File: src/rtl/fp_pkg.sv
// Shared definitions for the floating-point result path.
//   norm_state_e : normalizer FSM state encoding (IDLE / NORM / DONE)
//   sig_width()  : working significand width for a given stored fraction width
//   hidden_pos() : bit index of the hidden (integer) bit within that significand
//   lzc_width()  : width of a leading-zero count over an n-bit vector
package fp_pkg;

    typedef enum logic [1:0] {
        ST_IDLE = 2'd0,
        ST_NORM = 2'd1,
        ST_DONE = 2'd2
    } norm_state_e;

    // Product-style significand: two integer bits above a double-width fraction.
    function automatic int unsigned sig_width(input int unsigned mant_w);
        return 2 * mant_w + 2;
    endfunction

    function automatic int unsigned hidden_pos(input int unsigned mant_w);
        return 2 * mant_w;
    endfunction

    function automatic int unsigned lzc_width(input int unsigned n);
        return $clog2(n + 1);
    endfunction

endpackage

File: src/rtl/leading_zero_counter.sv
// Leading-zero counter.
//   value_i : WIDTH-bit vector to scan, MSB first
//   count_o : number of zero bits above the most significant one (WIDTH when value_i is 0)
module leading_zero_counter
    import fp_pkg::*;
#(
    parameter int unsigned WIDTH = 48,
    localparam int unsigned CNT_W = lzc_width(WIDTH)
) (
    input  logic [WIDTH-1:0] value_i,
    output logic [CNT_W-1:0] count_o
);

    logic found;

    always_comb begin
        count_o = '0;
        found   = 1'b0;
        for (int unsigned i = 0; i < WIDTH; i++) begin
            if (!found) begin
                if (value_i[WIDTH-1-i]) begin
                    found = 1'b1;
                end else begin
                    count_o = count_o + 1'b1;
                end
            end
        end
    end

endmodule

File: src/rtl/result_normalizer.sv
// Result normalizer: takes an unnormalized significand in [0,4) with a biased
// exponent, normalizes it (right by one with sticky, or left down to the
// hidden bit / minimum exponent) and packs exponent, mantissa and
// guard/round/sticky bits for a downstream rounder.
//
// Ports
//   clk, rst_n                 : clock (rising edge), asynchronous active-low reset
//   in_valid / in_ready        : input handshake, in_ready only in IDLE
//   in_exponent                : biased exponent, 0 treated as 1
//   in_significand             : SIG_WIDTH bits, binary point below bit H
//   out_valid / out_ready      : output handshake, out_valid only in DONE
//   non_rounded_exponent       : packed exponent (0 for subnormal, all-ones on overflow)
//   non_rounded_mantissa       : packed fraction
//   rounding_bits              : guard/round bits, LSB = sticky
//   overflow_flag, zero_flag   : result flags, only nonzero while out_valid
//
// Build option: define RESULT_NORMALIZER_LZC_EN to perform the whole left
// normalization in a single NORM cycle using a leading-zero counter; packed
// results are identical either way, only latency changes.
module result_normalizer
    import fp_pkg::*;
#(
    parameter int unsigned EXPONENT_WIDTH = 8,
    parameter int unsigned MANTISSA_WIDTH = 23,
    parameter int unsigned ROUNDING_BITS  = 3,
    localparam int unsigned SIG_WIDTH     = sig_width(MANTISSA_WIDTH)
) (
    input  logic                      clk,
    input  logic                      rst_n,
    input  logic                      in_valid,
    output logic                      in_ready,
    input  logic [EXPONENT_WIDTH:0]   in_exponent,
    input  logic [SIG_WIDTH-1:0]      in_significand,
    output logic                      out_valid,
    input  logic                      out_ready,
    output logic [EXPONENT_WIDTH-1:0] non_rounded_exponent,
    output logic [MANTISSA_WIDTH-1:0] non_rounded_mantissa,
    output logic [ROUNDING_BITS-1:0]  rounding_bits,
    output logic                      overflow_flag,
    output logic                      zero_flag
);

    localparam int unsigned H     = hidden_pos(MANTISSA_WIDTH);
    // One extra bit over the input exponent absorbs the +1 of a right shift.
    localparam int unsigned XW    = EXPONENT_WIDTH + 2;
    // Fraction bits below guard/round that collapse into sticky.
    localparam int unsigned LOW_W = MANTISSA_WIDTH - ROUNDING_BITS + 1;

    localparam logic [XW-1:0] EXP_ONE = XW'(1);
    localparam logic [XW-1:0] EXP_SAT = {2'b00, {EXPONENT_WIDTH{1'b1}}};

    norm_state_e               state_q, state_d;
    logic [SIG_WIDTH-1:0]      sig_q, sig_d;
    logic [XW-1:0]             exp_q, exp_d;
    logic [EXPONENT_WIDTH-1:0] oexp_q, oexp_d;
    logic [MANTISSA_WIDTH-1:0] mant_q, mant_d;
    logic [ROUNDING_BITS-1:0]  rb_q, rb_d;
    logic                      ovf_q, ovf_d;
    logic                      zero_q, zero_d;

    logic [H-1:0]              frac;
    logic [MANTISSA_WIDTH-1:0] pack_mant;
    logic [ROUNDING_BITS-1:0]  pack_rb;
    logic [SIG_WIDTH-1:0]      sig_shl;
    logic [XW-1:0]             exp_shl;

    assign frac      = sig_q[H-1:0];
    assign pack_mant = frac[H-1 -: MANTISSA_WIDTH];
    assign pack_rb   = {frac[H-1-MANTISSA_WIDTH -: ROUNDING_BITS-1], |frac[LOW_W-1:0]};

`ifdef RESULT_NORMALIZER_LZC_EN
    localparam int unsigned CNT_W = lzc_width(SIG_WIDTH);
    localparam int unsigned WW    = (CNT_W > XW) ? CNT_W : XW;

    logic [CNT_W-1:0] lz_cnt;
    logic [WW-1:0]    lz_above_h;
    logic [WW-1:0]    exp_room;
    logic [WW-1:0]    lshift;

    leading_zero_counter #(
        .WIDTH (SIG_WIDTH)
    ) u_lzc (
        .value_i (sig_q),
        .count_o (lz_cnt)
    );

    // Only used when the top bit is clear, so the count always includes bit
    // H+1; drop it to get the zeros at/above the hidden bit. The shift stops
    // early when the exponent would go below 1 (subnormal result).
    always_comb begin
        lz_above_h = WW'(lz_cnt) - WW'(1);
        exp_room   = WW'(exp_q) - WW'(1);
        lshift     = (lz_above_h < exp_room) ? lz_above_h : exp_room;
        sig_shl    = sig_q << lshift;
        exp_shl    = exp_q - XW'(lshift);
    end
`else
    assign sig_shl = {sig_q[SIG_WIDTH-2:0], 1'b0};
    assign exp_shl = exp_q - EXP_ONE;
`endif

    always_comb begin
        state_d = state_q;
        sig_d   = sig_q;
        exp_d   = exp_q;
        oexp_d  = oexp_q;
        mant_d  = mant_q;
        rb_d    = rb_q;
        ovf_d   = ovf_q;
        zero_d  = zero_q;

        case (state_q)
            ST_IDLE: begin
                if (in_valid) begin
                    sig_d   = in_significand;
                    exp_d   = (in_exponent == '0) ? EXP_ONE : XW'(in_exponent);
                    state_d = ST_NORM;
                end
            end
            ST_NORM: begin
                if (sig_q == '0) begin
                    oexp_d  = '0;
                    mant_d  = '0;
                    rb_d    = '0;
                    ovf_d   = 1'b0;
                    zero_d  = 1'b1;
                    state_d = ST_DONE;
                end else if (sig_q[SIG_WIDTH-1]) begin
                    // Right shift keeps the dropped bit alive in the sticky position.
                    sig_d = {1'b0, sig_q[SIG_WIDTH-1:2], sig_q[1] | sig_q[0]};
                    exp_d = exp_q + EXP_ONE;
                end else if (!sig_q[H] && (exp_q > EXP_ONE)) begin
                    sig_d = sig_shl;
                    exp_d = exp_shl;
                end else begin
                    zero_d  = 1'b0;
                    state_d = ST_DONE;
                    if (exp_q >= EXP_SAT) begin
                        oexp_d = '1;
                        mant_d = '0;
                        rb_d   = '0;
                        ovf_d  = 1'b1;
                    end else begin
                        oexp_d = sig_q[H] ? exp_q[EXPONENT_WIDTH-1:0] : '0;
                        mant_d = pack_mant;
                        rb_d   = pack_rb;
                        ovf_d  = 1'b0;
                    end
                end
            end
            ST_DONE: begin
                if (out_ready) begin
                    ovf_d   = 1'b0;
                    zero_d  = 1'b0;
                    state_d = ST_IDLE;
                end
            end
            default: begin
                state_d = ST_IDLE;
            end
        endcase
    end

    always_ff @(posedge clk or negedge rst_n) begin
        if (!rst_n) begin
            state_q <= ST_IDLE;
            sig_q   <= '0;
            exp_q   <= '0;
            oexp_q  <= '0;
            mant_q  <= '0;
            rb_q    <= '0;
            ovf_q   <= 1'b0;
            zero_q  <= 1'b0;
        end else begin
            state_q <= state_d;
            sig_q   <= sig_d;
            exp_q   <= exp_d;
            oexp_q  <= oexp_d;
            mant_q  <= mant_d;
            rb_q    <= rb_d;
            ovf_q   <= ovf_d;
            zero_q  <= zero_d;
        end
    end

    assign in_ready             = (state_q == ST_IDLE);
    assign out_valid            = (state_q == ST_DONE);
    assign non_rounded_exponent = oexp_q;
    assign non_rounded_mantissa = mant_q;
    assign rounding_bits        = rb_q;
    assign overflow_flag        = ovf_q;
    assign zero_flag            = zero_q;

endmodule

File: config.mk
export PLATFORM = ihp-sg13g2
export DESIGN_NAME = result_normalizer
export DESIGN_NICKNAME = d
export VERILOG_FILES = /design/src/rtl/fp_pkg.sv /design/src/rtl/leading_zero_counter.sv /design/src/rtl/result_normalizer.sv
export SDC_FILE = /design/constraint.sdc
export NUM_CORES = 1
export LEC_CHECK = 0
export BUFFER_PORTS_ARGS = -buffer_cell sg13g2_buf_2
export CORE_MARGIN = 30
export CORE_UTILIZATION = 30
export CTS_CLUSTER_DIAMETER = 30
export CTS_CLUSTER_SIZE = 5
export DETAILED_ROUTE_END_ITERATION = 8
export SKIP_LAST_GASP = 1
export SYNTH_ARGS = -nofsm -noshare
export SYNTH_HDL_FRONTEND = slang
export SYNTH_HIERARCHICAL = 1
export SYNTH_SLANG_ARGS = --single-unit
export TNS_END_PERCENT = 50
File: constraint.sdc
create_clock -name clk -period 2.8 [get_ports clk]
set_clock_uncertainty 0.15 [all_clocks]
set_input_delay 0.28 -clock clk [delete_from_list [all_inputs] [get_ports clk]]
set_output_delay 0.28 -clock clk [all_outputs]
set_load 0.03 [all_outputs]
==> results of run 1 <==
==> path summary, 6_finish.rpt <==
kind	from	endpoint	slack [ns]	depth (start not counted)
hold / removal	out_ready	state_q[1]	0.07	3
setup / recovery	sig_q[24]	overflow_flag	0.64	8
setup reg to reg	sig_q[24]	overflow_flag	0.64	8
min in group asynchronous	rst_n	sig_q[45]	0.21	2
max in group asynchronous	rst_n	non_rounded_exponent[5]	1.72	4
hold reg to reg	non_rounded_mantissa[19]	non_rounded_mantissa[19]	0.13	2
==> Yosys cell counts <==
cell       n
inv_1      8
a221oi_1   3
nand2b_1   5
nor3_1     8
o21ai_1   48
mux2_1    49
and4_1     2
nand3b_1   6
nor2_2     1
nand3_1    8
a21oi_1   75
a22oi_1   49
nor4_2     7
nor2_1    57
buf_4      6
nor3_2     1
dfrbpq_1  96
or2_1      3
xnor2_1    1
buf_1     24
buf_8      9
nor2b_1    3
and3_1     3
buf_16     5
a21o_1     6
and2_1     6
nand2_1   72
or4_1      1
nor4_1     6
buf_2     10
nand4_1    4
==> power by group <==
part	switching, W	total (W)	internal, W
sequential	0.000419	0.00318	0.00276
clock	0.000408	0.00126	0.000855
combinational	0.00140	0.00249	0.00109
total	0.00222	0.00693	0.00470
==> layout make-up <==
type	instances	area share, %
clock buffers	17	6.59
inverters	8	0.383
multi-input cells	424	38.3
flip-flops and latches	96	41.3
repair buffers	185	13.4
==> per-stage QoR <==
stage / instances / setup WS, ns / cell area [um2]
final: 730 / 0.644 / 11400
after global routing: 730 / 0.491 / 11400
after CTS: 730 / 0.666 / 11400
after detailed placement: 713 / 0.687 / 10600
after global placement: 711 / 0.768 / 10600
after floorplan: 582 / 1.35 / 9890
==> routing by layer <==
layer | share of wire (%) | vias up | track usage (%)
Metal4 | 2.0 | 3 | 0
Metal5 | 0.079 | - | 0
Metal3 | 48 | 95 | 9.01
Metal1 | - | 2447 | -
Metal2 | 50 | 2112 | 11.9
==> critical path, stage by stage (launching register included) <==
cell and delay, ns:
dfrbpq_1 0.23, nor4_1 0.26, nand4_1 0.26, nor4_2 0.27
o21ai_1 0.35, buf_1 0.18, buf_1 0.15, buf_1 0.10
o21ai_1 0.09
==> sequential cells by signal, indices dropped and copies added, names as in the netlist <==
name	count
exp_q	10
non_rounded_exponent	8
zero_flag	1
sig_q	48
state_q	2
rounding_bits	3
non_rounded_mantissa	23
overflow_flag	1
==> cells by family (layout without fill, tap and decap cells) <==
group	count (synthesis)	count (layout)
and+or+nand+nor	193	193
muxes	49	49
AOI/OAI and AO/OA	181	181
xor gates and xnor gates	1	1
DFF	96	96
buffers and inverters	62	210
==> flow_summary.yaml, run 1 <==
floorplanning:
  io_pins: 99
  die_x_um: 242
  start_util_pct: 30.8
  die-area_um2: 58400
  chipHeight_um: 242
  n_tap_cell: 0
  core_area_um2: 32100
  row_count: 47
cells_and_area:
  layout_commonest_cell: "buf_2"
  ff_latch_area_um2: 4700
  drive_gt1_share_pct: 17.3
  layout-area-overhead-vs-synth_pct: 15.0
  post-route-util_pct: 35.4
  layout_common_cells: "buf_2 (100), dfrbpq_1 (96), buf_1 (85)"
  antenna_cells: 0
  layout.nets: 793
  fillers: 2082
  multi_input_area_um2: 4350
pwr:
  p_leak_nw: 1360
  powerDensity_nw_per_um2: 609
  peakVddDrop_mv: 7.73
  finalPower_w: 0.00693
clocking:
  tritoncts: "built"
  path_clk_slew_ns: 0.03
  htreeDepth: 4
  insertion_delay_ns: 0.30
  postCtsSetupBuffers: 0
  clockRootBuffer: "buf_8"
  hold_buffers: 0
  ctsLongestPathBuffers: 2
  clock_sinks: 96
  cts_made_buffers: 17
  cts_resized: 0
yosys:
  synth_cell_types: 31
  yosys_warnings: 3
  yosys.area_share.simple_pct: 17.0
  synth_area_leaders: "dfrbpq_1 (48%), mux2_1 (9.0%), a21oi_1 (6.9%)"
  synth_area_um2: 9890
  syn_nets: 643
  synth_mux_area_share_pct: 8.99
  synth-seq-cells: 96
  seq_area_frac_synth_pct: 47.6
  synth_top_area_share_pct: 47.6
  syn_inst: 582
  synthXorXnorAreaFrac_pct: 0.147
  synth_comb_area_leader: "compound AO/OA/AOI/OAI gates"
  synth_compound_area_share_pct: 17.9
  yosys.area.top_type: "dfrbpq_1"
  syn_area_per_cell_um2: 17.0
timing:
  fmax_mhz: 464
  fanout_violations: 1
  setup_violations: 0
  fin_crit_sh_pct: 77.0
  fin_setup_tns_ns: 0
  hold_slack_ns: 0.0674
  final.min_clock_period_ns: 2.16
  tightest_slew_ns: 0.681
  rsz0062_at_grt: "no"
  maxSlewHeadroom_pct: 72.8
  drv_slew: 0
  hold_violations: 0
placed_design:
  dp_hpwl_mm: 18.2
  portBuffers: 98
  gp_congestion: 0.527
route:
  dr.pass1.iters: 4
  num_vias: 4657
  drc: 0
  dr_wl_metal4_um: 460
  drt-initial-drc-count: 205
  post_drt_via_cell_ratio: 6.38
  routed_wl_mm: 22.7
  wl_metal3_mm: 10.8
  wl_metal2_mm: 11.3
  wl_per_cell_um: 31.0
  antenna_left: 0
grt:
  antenna_found_initial: 0
  grt_pass1_wl_mm: 33.6
  grt_max_degree: 17
  grt_pass1_vias: 4815
  gr-total-overflow: 0
  grtUsageTotal_pct: 5.16
run_status:
  failed_checks: "fanout limit"
  status: "complete, but fails checks"
setup_path:
  worstPathRequired_ns: 2.82
  end_kind: "register"
  cp_max_fo: 8
  startpoint_type: "register"
  critical_path_class: "reg2reg"
  arrival_ns: 2.17
hold_path:
  hold_class: "in2reg"
flow_run:
  maxCapViolations: 0
Note: power is estimated with default switching activity, not from simulation.
==> run 2, diff against run 1 <==
==> constraint.sdc (replaced) <==
create_clock -name clk -period 1.74 [get_ports clk]
set_clock_uncertainty 0.15 [all_clocks]
set_input_delay 0.174 -clock clk [delete_from_list [all_inputs] [get_ports clk]]
set_output_delay 0.174 -clock clk [all_outputs]
set_load 0.03 [all_outputs]
==> flow_summary.yaml, run 2 (same netlist as run 1, synthesis figures left out) <==
route:
  drc: 0
  antenna_left: 0
  num_vias: 4832
  post_drt_via_cell_ratio: 6.08
  dr.pass1.iters: 8
  routed_wl_mm: 23.1
  drt-initial-drc-count: 205
  wl_per_cell_um: 29.1
timing:
  fmax_mhz: 605
  fin_crit_sh_pct: 95.1
  timing.final.ws_setup_ns: 0.0859
  hold_violations: 0
  fanout_violations: 1
  drv_slew: 0
  rsz0062_at_grt: "no"
  fin_setup_tns_ns: 0
  hold_slack_ns: 0.0207
  setup_violations: 0
  maxSlewHeadroom_pct: 89.5
  final.min_clock_period_ns: 1.65
  tightest_slew_ns: 0.264
setup_path:
  end_kind: "register"
  worstPathRequired_ns: 1.77
  critical_path_class: "reg2reg"
  startpoint_type: "register"
  crit_top_cell: "buf_2"
  r2r-start: "sig_q[30]"
  cp_max_fo: 8
  arrival_ns: 1.68
  crit_slowest_cell: "dfrbpq_1"
  path_cells: "nor4_2 > nand4_1 > buf_2 > nor3_1 > a221oi_1 > buf_1 > buf_2 > mux2_1"
  worstSetupStartpoint: "sig_q[30]"
  slowest_delay_ns: 0.22
cells_and_area:
  largest-register: "sig_q"
  largest_reg_flops: 48
  antenna_cells: 0
  layout-area-overhead-vs-synth_pct: 24.0
  layout_commonest_cell: "buf_2"
  drive_gt1_share_pct: 18.1
  layout.nets: 858
  layout_common_cells: "buf_2 (113), dfrbpq_1 (96), buf_1 (94)"
placed_design:
  portBuffers: 98
  gp_congestion: 0.531
  preCtsSetupSlack_ns: 0.0396
  dp_hpwl_mm: 18.8
pwr:
  p_leak_nw: 1320
  peakVddDrop_mv: 13.4
  powerDensity_nw_per_um2: 927
clocking:
  clockRootBuffer: "buf_8"
  path_clk_slew_ns: 0.03
  tritoncts: "built"
  insertion_delay_ns: 0.30
  htreeDepth: 4
  clock_sinks: 96
  cts_made_buffers: 17
  ctsLongestPathBuffers: 2
floorplanning:
  die-area_um2: 58400
  die_x_um: 242
  chipHeight_um: 242
  io_pins: 99
  row_count: 47
  start_util_pct: 30.8
  core_area_um2: 32100
  n_tap_cell: 0
grt:
  grt_pass1_wl_mm: 35.3
  grt_max_degree: 17
  gr-total-overflow: 0
  grt_pass1_vias: 5129
  antenna_found_initial: 0
  grtUsageTotal_pct: 5.30
hold_path:
  holdCritStartpoint: "in_significand[21]"
  hold_class: "in2reg"
run_status:
  failed_checks: "fanout limit"
  status: "complete, but fails checks"
flow_run:
  maxCapViolations: 0
-- run 2: per-stage QoR --
| step | instances | utilization, % | cell area [um2] | total power (W) |
|---|---|---|---|---|
| 2_1_floorplan | 582 | - | 9890 | 0.00843 |
| 4_1_cts | 792 | 38.0 | 12200 | 0.0114 |
| 6_report | 795 | 38.1 | 12300 | 0.0114 |
| 3_3_place_gp | 738 | 33.8 | 10900 | 0.00927 |
| 5_1_grt | 795 | 38.1 | 12300 | 0.0121 |
| 3_5_place_dp | 738 | 33.8 | 10900 | 0.00933 |
-- run 2: power by group --
part | internal (W) | switching [W]
Combinational | 0.00194 | 0.00244
Sequential | 0.00443 | 0.000541
Clock | 0.00137 | 0.000639
Total | 0.00775 | 0.00362
-- run 2: timing repair --
action,4_1_cts,5_1_grt
setup endpoints to repair,0,85
resized for setup,0,3
hold buffers,37,2
hold endpoints to repair,41,2
setup buffers,0,1
-- run 2: final timing paths --
| check | to | slack (ns) | cells past startpoint |
|---|---|---|---|
| max in group asynchronous | non_rounded_mantissa[7] | 0.58 | 4 |
| setup reg to reg | sig_q[28] | 0.09 | 8 |
| hold / removal | sig_q[21] | 0.02 | 4 |
| hold reg to reg | non_rounded_mantissa[7] | 0.13 | 2 |
| min in group asynchronous | exp_q[4] | 0.36 | 2 |
| setup / recovery | sig_q[28] | 0.09 | 8 |
-- run 2: worst max-delay path: cells and delay by family, from the launching register on --
| family | cells | cell delay (ns) |
|---|---|---|
| DFF | 1 | 0.22 |
| muxes | 1 | 0.16 |
| buffers and inverters | 3 | 0.39 |
| AOI/OAI and AO/OA | 1 | 0.14 |
| and+or+nand+nor | 3 | 0.47 |
-- run 2: cell type report --
class                   instances  area (um2)
repair buffers                250        2400
inverters                       8        43.5
flip-flops and latches         96        4700
clock buffers                  17         749
fillers                      2050       19900
multi-input cells             424        4370
-- run 2: metal layers --
metal   global-route usage, %  wire length, um  up-vias
Metal5                      0                0        -
Metal4                 0.0223              409        0
Metal3                   9.06            10900       86
Metal2                   12.4            11800     2162
Metal1                      -                -     2584
==> run 3, diff against run 2 <==
--- a/config.mk
+++ b/config.mk
@@ -11,6 +11,7 @@
 export CTS_CLUSTER_DIAMETER = 30
 export CTS_CLUSTER_SIZE = 5
 export DETAILED_ROUTE_END_ITERATION = 8
+export REMOVE_ABC_BUFFERS = 1
 export SKIP_LAST_GASP = 1
 export SYNTH_ARGS = -nofsm -noshare
 export SYNTH_HDL_FRONTEND = slang
==> flow_summary.yaml, run 3 (same netlist as run 1, synthesis figures left out) <==
route:
  drt-initial-drc-count: 234
  antenna_left: 0
  dr.pass1.iters: 4
  num_vias: 4855
  post_drt_via_cell_ratio: 6.15
  wl_per_cell_um: 29.0
  drc: 0
  wl_metal3_mm: 10.9
  dr_wl_metal4_um: 495
  routed_wl_mm: 22.9
  wl_metal2_mm: 11.5
cells_and_area:
  fillers: 2065
  layout-area-overhead-vs-synth_pct: 23.5
  largest-register: "sig_q"
  layout_common_cells: "buf_2 (111), dfrbpq_1 (96), buf_1 (91)"
  design_area_um2: 12200
  drive_gt1_share_pct: 18.6
  antenna_cells: 0
  largest_reg_flops: 48
  layout_commonest_cell: "buf_2"
  layout.nets: 852
placed_design:
  portBuffers: 98
  place_area_um2: 10900
  preCtsSetupSlack_ns: 0.0490
  gp_congestion: 0.530
  dp_hpwl_mm: 18.4
hold_path:
  hold_class: "in2reg"
clocking:
  ctsLongestPathBuffers: 2
  cts_made_buffers: 17
  clock_sinks: 96
  clockRootBuffer: "buf_8"
  htreeDepth: 4
  tritoncts: "built"
  insertion_delay_ns: 0.30
  path_clk_slew_ns: 0.03
grt:
  grt_pass1_wl_mm: 34.8
  grtUsageTotal_pct: 5.26
  gr-total-overflow: 0
  grt-busiest-layer: "Metal2"
  antenna_found_initial: 0
  metal2_usage_pct: 12.3
  grtUsagemetal4_pct: 0.127
  grt_pass1_vias: 5089
  metal3_usage_pct: 8.92
  grt_max_degree: 17
setup_path:
  critical_path_class: "reg2reg"
  end_kind: "register"
  arrival_ns: 1.67
  worstPathRequired_ns: 1.77
  cp_max_fo: 8
  startpoint_type: "register"
floorplanning:
  chipHeight_um: 242
  io_pins: 99
  core_area_um2: 32100
  start_util_pct: 30.8
  die-area_um2: 58400
  die_x_um: 242
  row_count: 47
  n_tap_cell: 0
timing:
  hold_violations: 0
  setup_violations: 0
  fin_crit_sh_pct: 94.6
  timing.final.ws_setup_ns: 0.0944
  hold_slack_ns: 0.0113
  final.min_clock_period_ns: 1.65
  fin_setup_tns_ns: 0
  fmax_mhz: 608
  tightest_slew_ns: 0.288
  maxSlewHeadroom_pct: 88.5
  fanout_violations: 1
  drv_slew: 0
pwr:
  finalPower_w: 0.0114
  powerDensity_nw_per_um2: 934
  peakVddDrop_mv: 14.0
  swShare_pct: 31.8
  p_seq_share_pct: 43.9
  p_leak_nw: 1320
  intPower_w: 0.00777
  power_switching_w: 0.00363
  pwr-share-comb_pct: 38.3
  clkPwrFrac_pct: 17.8
run_status:
  failed_checks: "fanout limit"
  status: "complete, but fails checks"
flow_run:
  maxCapViolations: 0
==> run 3: power groups by stage <==
stage               Combinational [W]  Clock [W]  Sequential, W
floorplan                     0.00274          0        0.00522
global placement              0.00425          0        0.00502
detailed placement            0.00430          0        0.00503
CTS                           0.00436    0.00206        0.00501
global route                  0.00484    0.00214        0.00510
finish                        0.00437    0.00203        0.00501
==> run 3: repair_timing <==
item                                    CTS  global route
hold buffers                             33             1
setup buffers                             0             3
hold endpoints to repair                 36             1
endpoints found under the setup margin    0            69
gates resized for setup                   0             5
==> run 3: worst max-delay path: stages, from the launching register on <==
cell	delay, ns
dfrbpq_1	0.23
nor4_2	0.17
nand4_1	0.11
buf_2	0.12
nor3_1	0.14
a221oi_1	0.11
buf_2	0.11
buf_4	0.10
buf_2	0.14
mux2_1	0.15
==> run 3: metal layers <==
metal   share of wire [%]  vias up
Metal2                 50     2180
Metal4                2.2        6
Metal1                  -     2569
Metal5               0.12        -
Metal3                 48      100
==> run 3: final timing paths <==
path	from	endpoint	slack, ns	depth (start not counted)
max	sig_q[21]	sig_q[7]	0.09	9
min	in_significand[10]	sig_q[10]	0.01	4
max reg2reg	sig_q[21]	sig_q[7]	0.09	9
min reg2reg	non_rounded_exponent[0]	non_rounded_exponent[0]	0.13	2
max in group asynchronous	rst_n	sig_q[31]	0.61	4
min in group asynchronous	rst_n	sig_q[4]	0.36	2
==> run 3: stage by stage <==
step | cells | util (%)
floorplan | 528 | -
global placement | 735 | 33.8
detailed placement | 735 | 33.8
CTS | 785 | 37.8
global route | 789 | 38.0
finish | 789 | 38.0
==> run 3: area by class of cell <==
cell class	count	area (um2)	share of cell area (%)
sequential	96	4700	38.5
multi-input combinational	424	4380	35.8
timing repair buffer	244	2350	19.2
clock buffer	17	749	6.13
inverter	8	43.5	0.356
